--- src/rtl/vga_timing_gen_if.sv ---
// Raster timing bus between the timing generator (master) and the renderer (slave).
// frame_cnt is only present when VGA_TIMING_FRAME_CNT_EN is defined.
interface vga_timing_gen_if #(
  parameter int CNT_W = 11
);
  logic             pix_en;
  logic [CNT_W-1:0] hcount;
  logic [CNT_W-1:0] vcount;
  logic             blank;
  logic             Hsync;
  logic             Vsync;
  logic             line_start;
  logic             frame_start;
`ifdef VGA_TIMING_FRAME_CNT_EN
  logic [15:0]      frame_cnt;

  modport master (
    input  pix_en,
    output hcount, vcount, blank, Hsync, Vsync, line_start, frame_start, frame_cnt
  );
  modport slave (
    output pix_en,
    input  hcount, vcount, blank, Hsync, Vsync, line_start, frame_start, frame_cnt
  );
`else
  modport master (
    input  pix_en,
    output hcount, vcount, blank, Hsync, Vsync, line_start, frame_start
  );
  modport slave (
    output pix_en,
    input  hcount, vcount, blank, Hsync, Vsync, line_start, frame_start
  );
`endif
endinterface

--- src/rtl/vga_timing_gen.sv ---
// VGA raster timing generator: pixel coordinates, blanking and H/V sync from one
// pixel clock. All outputs are registered from combinational next-state values so
// blank/sync always describe the coordinates presented in the same cycle.
// Optional feature: define VGA_TIMING_FRAME_CNT_EN to add a 16-bit frame counter.
module vga_timing_gen #(
  parameter int H_ACTIVE = 640,
  parameter int H_FP     = 16,
  parameter int H_SYNC   = 96,
  parameter int H_BP     = 48,
  parameter int V_ACTIVE = 480,
  parameter int V_FP     = 10,
  parameter int V_SYNC   = 2,
  parameter int V_BP     = 33,
  parameter bit SYNC_POL = 1'b0,
  parameter int CNT_W    = 11
) (
  input logic             clk,
  input logic             resetn,
  vga_timing_gen_if.master vga
);

  localparam logic [CNT_W-1:0] hTotal  = CNT_W'(H_ACTIVE + H_FP + H_SYNC + H_BP);
  localparam logic [CNT_W-1:0] vTotM1  = CNT_W'(V_ACTIVE + V_FP + V_SYNC + V_BP - 1);
  localparam logic [CNT_W-1:0] hActive = CNT_W'(H_ACTIVE);
  localparam logic [CNT_W-1:0] vActive = CNT_W'(V_ACTIVE);
  localparam logic [CNT_W-1:0] hsStart = CNT_W'(H_ACTIVE + H_FP + 1);
  localparam logic [CNT_W-1:0] hsEnd   = CNT_W'(H_ACTIVE + H_FP + H_SYNC);
  localparam logic [CNT_W-1:0] vsStart = CNT_W'(V_ACTIVE + V_FP);
  localparam logic [CNT_W-1:0] vsEnd   = CNT_W'(V_ACTIVE + V_FP + V_SYNC - 1);
  localparam logic [CNT_W-1:0] one     = CNT_W'(1);

  logic [CNT_W-1:0] hNext, vNext;
  logic             blankNext, hsNext, vsNext;
  logic             wrapLine, wrapFrame;

  // Next raster position and the flags that belong to it; holds when pix_en is low.
  always_comb begin
    hNext     = vga.hcount;
    vNext     = vga.vcount;
    wrapLine  = 1'b0;
    wrapFrame = 1'b0;
    if (vga.pix_en) begin
      if (vga.hcount == hTotal) begin
        hNext     = one;
        wrapLine  = 1'b1;
        wrapFrame = (vga.vcount == vTotM1);
        vNext     = wrapFrame ? '0 : vga.vcount + one;
      end else begin
        hNext = vga.hcount + one;
      end
    end
    // hcount is 1-based, so 0 is never visible; vsync edges land on hcount=1
    // because vNext only changes on the line wrap.
    blankNext = !((hNext != '0) && (hNext <= hActive) && (vNext < vActive));
    hsNext    = ((hNext >= hsStart) && (hNext <= hsEnd)) ? SYNC_POL : ~SYNC_POL;
    vsNext    = ((vNext >= vsStart) && (vNext <= vsEnd)) ? SYNC_POL : ~SYNC_POL;
  end

  // Output registers; reset parks the raster on the last pixel of the frame so the
  // first enabled step lands on (1,0) with both start pulses.
  always_ff @(posedge clk or negedge resetn) begin
    if (!resetn) begin
      vga.hcount      <= hTotal;
      vga.vcount      <= vTotM1;
      vga.blank       <= 1'b1;
      vga.Hsync       <= ~SYNC_POL;
      vga.Vsync       <= ~SYNC_POL;
      vga.line_start  <= 1'b0;
      vga.frame_start <= 1'b0;
    end else begin
      vga.hcount      <= hNext;
      vga.vcount      <= vNext;
      vga.blank       <= blankNext;
      vga.Hsync       <= hsNext;
      vga.Vsync       <= vsNext;
      vga.line_start  <= wrapLine;
      vga.frame_start <= wrapFrame;
    end
  end

`ifdef VGA_TIMING_FRAME_CNT_EN
  // Frame counter steps in the same cycle frame_start is presented, wrapping naturally.
  always_ff @(posedge clk or negedge resetn) begin
    if (!resetn)        vga.frame_cnt <= 16'h0000;
    else if (wrapFrame) vga.frame_cnt <= vga.frame_cnt + 16'h0001;
  end
`endif

endmodule
--- src/flat_wrapper.sv ---
// flat-port wrapper written by rule: the top's interface ports become plain ports
module vga_timing_gen_flat 
#(
  parameter int H_ACTIVE = 640,
  parameter int H_FP     = 16,
  parameter int H_SYNC   = 96,
  parameter int H_BP     = 48,
  parameter int V_ACTIVE = 480,
  parameter int V_FP     = 10,
  parameter int V_SYNC   = 2,
  parameter int V_BP     = 33,
  parameter bit SYNC_POL = 1'b0,
  parameter int CNT_W    = 11
)
  (clk, resetn, vga_pix_en, vga_hcount, vga_vcount, vga_blank, vga_Hsync, vga_Vsync, vga_line_start, vga_frame_start);
  vga_timing_gen_if #(.CNT_W(CNT_W)) vga_i ();
  input logic clk;
  input logic resetn;
  input wire logic [$bits(vga_i.pix_en)-1:0] vga_pix_en;
  output wire logic [$bits(vga_i.hcount)-1:0] vga_hcount;
  output wire logic [$bits(vga_i.vcount)-1:0] vga_vcount;
  output wire logic [$bits(vga_i.blank)-1:0] vga_blank;
  output wire logic [$bits(vga_i.Hsync)-1:0] vga_Hsync;
  output wire logic [$bits(vga_i.Vsync)-1:0] vga_Vsync;
  output wire logic [$bits(vga_i.line_start)-1:0] vga_line_start;
  output wire logic [$bits(vga_i.frame_start)-1:0] vga_frame_start;
  assign vga_i.pix_en = vga_pix_en;
  assign vga_hcount = vga_i.hcount;
  assign vga_vcount = vga_i.vcount;
  assign vga_blank = vga_i.blank;
  assign vga_Hsync = vga_i.Hsync;
  assign vga_Vsync = vga_i.Vsync;
  assign vga_line_start = vga_i.line_start;
  assign vga_frame_start = vga_i.frame_start;
  vga_timing_gen #(.H_ACTIVE(H_ACTIVE), .H_FP(H_FP), .H_SYNC(H_SYNC), .H_BP(H_BP), .V_ACTIVE(V_ACTIVE), .V_FP(V_FP), .V_SYNC(V_SYNC), .V_BP(V_BP), .SYNC_POL(SYNC_POL), .CNT_W(CNT_W)) u_core (.clk(clk), .resetn(resetn), .vga(vga_i));
endmodule
--- config.mk ---
export PLATFORM = ihp-sg13g2
export DESIGN_NAME = vga_timing_gen_flat
export DESIGN_NICKNAME = d
export VERILOG_FILES = /design/src/rtl/vga_timing_gen_if.sv /design/src/rtl/vga_timing_gen.sv /design/src/flat_wrapper.sv
export SDC_FILE = /design/constraint.sdc
export NUM_CORES = 1
export LEC_CHECK = 0
export ABC_AREA = 1
export BUFFER_PORTS_ARGS = -buffer_cell sg13g2_buf_2
export CAP_MARGIN = 20
export CORE_ASPECT_RATIO = 1.2
export CORE_MARGIN = 18
export CORE_UTILIZATION = 37
export DETAILED_ROUTE_END_ITERATION = 10
export PLACE_DENSITY_LB_ADDON = 0.25
export SLEW_MARGIN = 30
export SYNTH_ARGS = -nofsm -noshare
export SYNTH_HDL_FRONTEND = slang
export SYNTH_SLANG_ARGS = --single-unit
--- constraint.sdc ---
create_clock -name clk -period 1.4 [get_ports clk]
set_clock_uncertainty 0.05 [all_clocks]
set_input_delay 0.07 -clock clk [delete_from_list [all_inputs] [get_ports clk]]
set_output_delay 0.07 -clock clk [all_outputs]
set_load 0.01 [all_outputs]
==> impl_metrics.py, run 1 <==
metrics = {
    "route": {
        "drtIter0Drc": 49,
        "vias_per_cell": 4.89,
        "post-route-drc-count": 0,
        "wl_per_cell_um": 18.6,
        "ant_nets": 0,
        "num_vias": 1331,
        "wirelength_um": 5070,
        "detailedRoute.firstPassIterationCount": 4,
    },
    "worst_setup_path": {
        "path_common_cell": "nand3_1",
        "cp-endpoint": "u_core.vga.blank",
        "critical_path_class": "reg2reg",
        "cp_max_fo": 3,
        "r2r_start": "u_core.vga.hcount[0]",
        "cp-startpoint": "u_core.vga.hcount[0]",
        "worstPathCellList": "buf_8 > nor2_2 > nand2_2 > nor2_2 > nand3_1 > nor3_2 > nand3_1 > nor3_2 > nand3_1 > nand3_1 > nand2_1 > nor2_1",
        "reg2reg_depth": 12,
        "critPathArrivalTime_ps": 1510,
        "required_ps": 1420,
        "start_kind": "register",
        "critPathSlowestCell": "dfrbpq_2",
        "crit_path_max_incr_delay_ps": 210,
        "timing.rr.end": "u_core.vga.blank",
        "critPathCaptureType": "register",
        "reg2reg_slack_ps": -90,
    },
    "status": {
        "status": "complete, but fails checks",
        "failed_checks": "setup timing",
    },
    "logic_synthesis": {
        "ys_ff_latch": 27,
        "synth_top_area_cell": "dfrbpq_1",
        "syn-instance-count": 172,
        "syn_nets": 175,
        "netlist_area_um2": 2520,
        "syn_area_per_cell_um2": 14.7,
        "ys_seq_area_share_pct": 52.5,
        "synth_compound_area_share_pct": 2.88,
        "synth_cell_types": 19,
        "synthTopCellsByArea": "dfrbpq_1 (52%), nand2_1 (8.6%), inv_1 (6.9%)",
        "ys_warn_count": 1,
        "synthSimpleGateAreaFrac_pct": 32.8,
        "synth_xor_area_share_pct": 4.61,
        "synthMuxAreaShare_pct": 0,
        "synth_comb_area_leader": "simple AND/OR/NAND/NOR gates",
        "synth_top_area_share_pct": 52.5,
    },
    "final_layout": {
        "area_delta_synth_final_pct": 37.3,
        "finalInstanceArea_um2": 3460,
        "stdcell_count": 272,
        "layout_commonest_cell": "buf_1",
        "diodes": 0,
        "layout_common_cells": "buf_1 (55), buf_2 (38), inv_1 (32)",
        "final_nets": 276,
        "post-route-util_pct": 53.1,
        "drive_above_1_share_pct": 28.3,
    },
    "placement": {
        "postPlaceCellArea_um2": 3160,
        "gp_congestion": 0.466,
        "placed_cells": 252,
        "place_hpwl_um": 3920,
        "portBuffers": 29,
    },
    "power": {
        "p_leak_nw": 202,
        "pwr_density_cell_nw_per_um2": 671,
        "peakVddDrop_mv": 8.08,
    },
    "grt": {
        "grt_first_pass_wirelength_um": 8200,
        "grt_use_total_pct": 5.28,
        "overflow": 0,
        "antenna_found_initial": 0,
        "grt_pass1_vias": 1343,
        "grt_max_degree": 9,
    },
    "clock_tree": {
        "clkLatencyLatePin_ps": 200,
        "cts-htree-levels": 2,
        "numCtsBuffers": 5,
        "cts_max_path_buffers": 2,
        "cts.clk_slew.worst_paths_ps": 50,
        "ctsRootBufferMaster": "buf_4",
        "cts.sinks": 27,
        "cts_tree": "done",
    },
    "sta": {
        "worst_slack_ps": -89.7,
        "rsz0062_at_grt": "yes",
        "drv_fanout": 0,
        "fmax_ghz": 0.671,
        "setup_viol": 4,
        "fin_crit_sh_pct": 106,
        "max-slew-margin-rel_pct": 91.5,
        "hold_violations": 0,
        "fin_tns_setup_ps": -233,
        "worst_pin_slew_ps": 213,
        "final_max_slew_viol_count": 0,
        "fin_crit_ps": 1490,
    },
    "floorplanning": {
        "io_pins": 30,
        "initial_core_util_pct": 38.7,
        "fp.coreArea_um2": 6510,
        "tapCellCount": 0,
        "die_area_um2": 14100,
        "die_x_um": 111,
        "rows": 23,
        "die_h_um": 126,
    },
    "hold_path": {
        "hold_path.class": "in2async",
    },
    "job": {
        "max_cap_viol_count": 0,
    },
}
-- how the worst min path moves through the flow --
stage | slack (ps) | endpoint | depth (start not counted)
4_1_cts | 60 | u_core.vga.vcount[7] | 1
6_report | 60 | u_core.vga.vcount[8] | 1
5_1_grt | 60 | u_core.vga.vcount[7] | 1
3_3_place_gp | 250 | vga_line_start | 1
3_5_place_dp | 250 | vga_line_start | 1
2_1_floorplan | 110 | u_core.vga.hcount[1] | 1
-- cells by family (layout without fill, tap and decap cells) --
group           count (synthesis)  in the layout
flops                          27             27
xor+xnor                        8              8
simple gates                   96             96
compound gates                  8              8
buf+inv                        33            133
-- what timing repair did --
action	in CTS	in global routing
pin swaps	10	18
endpoints found under the hold margin	0	0
hold buffers	0	0
resized for setup	13	18
endpoints found under the setup margin	6	9
setup buffers	10	12
-- synthesized netlist by cell type (all sizes together) --
master,instances
a21oi,6
and2,1
dfrbpq,27
inv,33
nand2,32
nand2b,3
nand3,15
nand4,3
nor2,25
nor2b,5
nor3,8
nor4,4
o21ai,2
xnor2,7
xor2,1
-- layer usage --
layer   track usage (%)  wire length, um
Metal2             14.7             3100
Metal3             7.38             1940
Metal4                0               29
Metal5                0                0
-- through the flow --
stage	worst slack (ps)	power, mW	hold WS (ps)
after detailed placement	-169	1.91	250
final	-89.7	2.32	63.8
after global placement	-104	1.90	249
after floorplan	-53.5	1.61	111
after CTS	-128	2.26	63.1
after global routing	-226	2.46	59.5
-- sequential cells by signal (all words and copies together), names as in the netlist --
register,count
u_core.vga.Hsync,1
u_core.vga.Vsync,1
u_core.vga.blank,1
u_core.vga.frame_start,1
u_core.vga.hcount,11
u_core.vga.line_start,1
u_core.vga.vcount,11
-- where the power goes --
group | switching [mW] | internal [mW]
Sequential | 0.0588 | 1.23
Clock | 0.163 | 0.134
Combinational | 0.400 | 0.339
-- final cells by class --
cell class	count	area [um^2]
clock inverter	1	5.44
sequential	27	1330
timing repair buffer	94	767
clock buffer	5	72.6
fill	405	3050
inverter	33	183
multi-input combinational	112	1100
-- worst max-delay path, delay by kind of cell, from the launching register on --
family / cells / cell delay (ps)
buffers and inverters: 1 / 80
and+or+nand+nor: 11 / 1030
DFF: 1 / 210
(Power assumes the default switching activity.)
==> run 2: changes to the inputs <==
ABC_AREA = not set   (was 1)
==> impl_metrics.py, run 2 <==
metrics = {
    "floorplanning": {
        "fp.coreArea_um2": 6550,
        "io_pins": 30,
        "die_h_um": 127,
        "tapCellCount": 0,
        "initial_core_util_pct": 38.8,
        "die_x_um": 112,
        "rows": 23,
        "die_area_um2": 14200,
    },
    "final_layout": {
        "final_nets": 216,
        "layout_commonest_cell": "buf_2",
        "largest_registers": "u_core.vga.hcount (11), u_core.vga.vcount (11)",
        "area_delta_synth_final_pct": 24.1,
        "diodes": 0,
        "stdcell_count": 212,
        "layout_common_cells": "buf_2 (32), buf_1 (27), dfrbpq_1 (26)",
        "drive_above_1_share_pct": 25.0,
    },
    "logic_synthesis": {
        "ys_ff_latch": 27,
        "ys_seq_area_share_pct": 52.0,
        "synth_top_area_cell": "dfrbpq_1",
        "ys_top_cells_by_count": "dfrbpq_1 (27), inv_1 (16), nor2_1 (11), xnor2_1 (10)",
        "synth_flop_cell": "dfrbpq_1",
        "synthSimpleGateAreaFrac_pct": 28.8,
        "synthTopCellsByArea": "dfrbpq_1 (52%), xnor2_1 (5.7%), xor2_1 (4.0%)",
        "synth_xor_area_share_pct": 9.71,
        "yosysMostFrequentCell": "dfrbpq_1",
        "synth_compound_area_share_pct": 5.35,
        "synthMuxAreaShare_pct": 0.714,
        "netlist_area_um2": 2540,
        "syn_nets": 150,
        "synth_top_area_share_pct": 52.0,
        "synth_cell_types": 27,
        "syn-instance-count": 147,
        "ys_warn_count": 1,
        "synth_comb_area_leader": "simple AND/OR/NAND/NOR gates",
        "syn_area_per_cell_um2": 17.3,
    },
    "sta": {
        "rsz0062_at_grt": "yes",
        "fin_tns_setup_ps": 0,
        "fmax_ghz": 0.753,
        "max-slew-margin-rel_pct": 90.5,
        "setup_viol": 0,
        "fin_crit_sh_pct": 94.9,
        "drv_fanout": 0,
        "worst_pin_slew_ps": 238,
        "final_max_slew_viol_count": 0,
        "fin_crit_ps": 1330,
        "hold_violations": 0,
    },
    "clock_tree": {
        "clkLatencyLatePin_ps": 190,
        "cts-htree-levels": 2,
        "cts_hold_buf": 0,
        "cts.clk_slew.worst_paths_ps": 50,
        "numCtsBuffers": 5,
        "ctsRootBufferMaster": "buf_4",
        "cts.sinks": 27,
        "cts_tree": "done",
        "cts_max_path_buffers": 2,
    },
    "grt": {
        "overflow": 0,
        "grt_max_degree": 9,
        "antenna_found_initial": 0,
        "grt_pass1_vias": 1226,
        "grt_first_pass_wirelength_um": 7870,
        "grt_use_total_pct": 5.09,
    },
    "status": {
        "status": "finished, final reports clean",
    },
    "route": {
        "drtIter0Drc": 78,
        "vias_per_cell": 5.97,
        "detailedRoute.firstPassIterationCount": 4,
        "wl_per_cell_um": 24.0,
        "wl_metal4_um": 199,
        "ant_nets": 0,
        "wirelength_metal2_um": 2780,
        "post-route-drc-count": 0,
        "metal3_length_um": 2110,
        "num_vias": 1266,
        "wirelength_um": 5090,
    },
    "power": {
        "p_leak_nw": 223,
        "peakVddDrop_mv": 6.81,
        "pwr_density_cell_nw_per_um2": 602,
    },
    "placement": {
        "portBuffers": 29,
        "gp_congestion": 0.486,
        "place_hpwl_um": 3970,
        "placed_cells": 196,
    },
    "worst_setup_path": {
        "critical_path_class": "reg2reg",
        "critPathCaptureType": "register",
        "start_kind": "register",
        "critPathArrivalTime_ps": 1330,
        "required_ps": 1400,
        "cp_max_fo": 4,
    },
    "hold_path": {
        "hold_path.class": "in2reg",
    },
    "job": {
        "max_cap_viol_count": 0,
    },
}
-- run 2: final timing paths --
path | start | to | slack [ps] | cells past startpoint
setup reg to reg | u_core.vga.hcount[9] | u_core.vga.blank | 70 | 6
min in group asynchronous | resetn | u_core.vga.hcount[8] | 80 | 1
hold / removal | vga_pix_en | u_core.vga.hcount[0] | 20 | 2
setup / recovery | u_core.vga.hcount[9] | u_core.vga.blank | 70 | 6
max in group asynchronous | resetn | u_core.vga.Vsync | 910 | 2
hold reg to reg | u_core.vga.vcount[8] | u_core.vga.vcount[8] | 270 | 1
-- run 2: logic make-up after synthesis --
kind of cell,Yosys count
multiplexers,1
AO/OA/AOI/OAI,14
flip-flops,27
AND/OR/NAND/NOR,72
XOR/XNOR,17
buffers and inverters,16
-- run 2: area by class of cell --
class	count	area, um^2
clock buffers	5	72.6
repair buffers	59	486
flip-flops and latches	27	1320
multi-input cells	104	1180
clock inverters	1	5.44
inverters	16	88.9
fillers	401	3400
-- run 2: timing repair --
item / CTS / global route
setup buffers: 0 / 10
resized for setup: 0 / 10
endpoints found under the setup margin: 0 / 7
-- run 2: routing by layer --
layer | track usage [%] | vias up | part of all wire [%]
Metal5 | 0 | - | 0
Metal4 | 0.0341 | 0 | 3.9
Metal3 | 7.66 | 41 | 42
Metal2 | 13.4 | 568 | 55
Metal1 | - | 657 | -
-- run 2: power by group --
group | total, mW | internal [mW] | switching, mW
registers | 1.24 | 1.16 | 0.0762
clock network | 0.296 | 0.134 | 0.162
logic | 0.366 | 0.180 | 0.186
-- run 2: critical path, stage by stage (launching register included) --
cell,delay (ps)
dfrbpq_1,220
or2_1,160
nor4_2,150
nand4_1,190
nor2_1,120
nand3_1,140
a221oi_1,160
-- run 2: through the flow --
step                util, %  hold slack [ps]  total power, mW  setup slack (ps)  instance area (um^2)
global route           48.1             15.7             1.99             -60.4                  3150
detailed placement     45.1              231             1.60              28.7                  2950
global placement       45.1              218             1.58              29.9                  2950
finish                 48.1             23.8             1.90              72.0                  3150
CTS                    46.2             20.0             1.90              4.05                  3030
floorplan                 -             93.2             1.42              15.4                  2540
==> run 3: changes to the inputs <==
BUFFER_PORTS_ARGS = not set   (was -buffer_cell sg13g2_buf_2)
DONT_BUFFER_PORTS = 1   (was not set)
GPL_TIMING_DRIVEN = 0   (was not set)
==> impl_metrics.py, run 3 (synthesis gave the netlist of run 2 again) <==
metrics = {
    "worst_setup_path": {
        "crit_buf_inv": 2,
        "crit_path_max_incr_delay_ps": 230,
        "cpLargestDelayFamily": "simple AND/OR/NAND/NOR gates",
        "critPathSlowestCell": "dfrbpq_2",
        "critPathArrivalTime_ps": 1440,
        "worstPathCellList": "nor4_2 > nor2b_2 > buf_8 > buf_1 > a21oi_1 > a22oi_1 > nand4_1 > a221oi_1",
        "cp_max_fo": 7,
        "start_kind": "register",
        "required_ps": 1400,
        "critPathCaptureType": "register",
        "critical_path_class": "reg2reg",
    },
    "power": {
        "p_leak_nw": 234,
        "peakVddDrop_mv": 4.84,
        "pwr_density_cell_nw_per_um2": 619,
    },
    "route": {
        "wirelength_um": 4920,
        "drtIter0Drc": 64,
        "post-route-drc-count": 0,
        "ant_nets": 0,
        "detailedRoute.firstPassIterationCount": 4,
        "vias_per_cell": 6.02,
        "wl_per_cell_um": 26.6,
        "num_vias": 1114,
    },
    "grt": {
        "grt_pass1_vias": 1148,
        "grt_max_degree": 28,
        "grt_use_total_pct": 4.88,
        "antenna_found_initial": 0,
        "overflow": 0,
        "grt_first_pass_wirelength_um": 7590,
    },
    "final_layout": {
        "diodes": 0,
        "layout_commonest_cell": "buf_1",
        "largest_registers": "u_core.vga.hcount (11), u_core.vga.vcount (11)",
        "drive_above_1_share_pct": 18.9,
        "area_delta_synth_final_pct": 18.3,
        "nFillCells": 399,
        "layout_common_cells": "buf_1 (23), dfrbpq_1 (21), inv_1 (17)",
        "post-route-util_pct": 45.9,
        "final_nets": 189,
        "finalInstanceArea_um2": 3010,
    },
    "floorplanning": {
        "fp.coreArea_um2": 6550,
        "die_h_um": 127,
        "die_area_um2": 14200,
        "die_x_um": 112,
        "initial_core_util_pct": 38.8,
        "tapCellCount": 0,
        "rows": 23,
        "io_pins": 30,
    },
    "placement": {
        "place_hpwl_um": 3360,
        "gp_congestion": 0.482,
        "portBuffers": 0,
        "postPlaceCellArea_um2": 2550,
    },
    "job": {
        "max_cap_viol_count": 0,
    },
    "sta": {
        "fin_crit_ps": 1440,
        "drv_fanout": 0,
        "fin_tns_setup_ps": -73.5,
        "setup_viol": 3,
        "fmax_ghz": 0.693,
        "hold_violations": 0,
        "worst_pin_slew_ps": 254,
        "max-slew-margin-rel_pct": 89.9,
        "worst_slack_ps": -42.8,
        "final_max_slew_viol_count": 0,
        "fin_crit_sh_pct": 103,
        "rsz0062_at_grt": "yes",
    },
    "clock_tree": {
        "clkLatencyLatePin_ps": 200,
        "cts_tree": "done",
        "cts.clk_slew.worst_paths_ps": 50,
        "numCtsBuffers": 5,
        "cts-htree-levels": 2,
        "cts_max_path_buffers": 2,
        "ctsRootBufferMaster": "buf_4",
        "cts.sinks": 27,
    },
    "status": {
        "failed_checks": "setup timing",
        "status": "complete, but fails checks",
    },
    "hold_path": {
        "hold_path.class": "in2reg",
    },
}
run 3: cell count changes in the layout (fill, tap and decap cells not counted), sizes merged:
cell         before  now
buf              64   35
dlygate4sd3       0    2
run 3: path summary, 6_finish.rpt:
check	start	end	slack [ps]	cells after the start
worst max-delay path	u_core.vga.hcount[3]	u_core.vga.blank	-40	8
worst min-delay path	vga_pix_en	u_core.vga.hcount[3]	50	3
worst max register to register	u_core.vga.hcount[3]	u_core.vga.blank	-40	8
worst min register to register	u_core.vga.hcount[2]	u_core.vga.hcount[2]	270	1
max in group asynchronous	resetn	u_core.vga.frame_start	570	3
min in group asynchronous	resetn	u_core.vga.line_start	610	3
run 3: worst min-delay path, delay by kind of cell:
kind	cells	cell delay (ps)
buf+inv	1	100
xor+xnor	1	60
simple gates	1	40
run 3: repair_timing:
action | in CTS | in global routing
endpoints found under the setup margin | 15 | 10
pin swaps | 8 | 16
setup buffers | 20 | 10
hold buffers | 2 | 0
gates resized for setup | 14 | 11
hold endpoints to repair | 30 | 0
run 3: cell type report:
class / instances / area, um^2 / share of cell area (%)
clock buffer: 5 / 72.6 / 2.41
clock inverter: 1 / 5.44 / 0.181
inverter: 16 / 87.1 / 2.90
multi-input combinational: 104 / 1200 / 39.8
sequential: 27 / 1330 / 44.4
timing repair buffer: 32 / 312 / 10.4
run 3: per-layer routing:
metal | global-route usage, % | vias to the layer above | routed length, um | part of all wire, %
Metal5 | 0 | - | 0 | 0
Metal4 | 0 | 0 | 67 | 1.4
Metal3 | 7.64 | 13 | 2200 | 45
Metal2 | 12.5 | 498 | 2650 | 54
Metal1 | - | 603 | - | -
run 3: report_power, final:
part / internal (mW) / total [mW] / switching, mW
Sequential: 1.17 / 1.30 / 0.131
Clock: 0.134 / 0.290 / 0.156
Combinational: 0.152 / 0.268 / 0.116
Total: 1.46 / 1.86 / 0.402
run 3: per-stage QoR:
step | hold slack [ps] | instances | setup slack (ps) | power, mW
floorplan | 93.2 | 147 | 15.4 | 1.42
global placement | 100 | 147 | -258 | 1.48
detailed placement | 104 | 148 | -297 | 1.49
CTS | 45.5 | 176 | -47.3 | 1.86
global route | 71.5 | 185 | -163 | 1.96
finish | 53.0 | 185 | -42.8 | 1.86
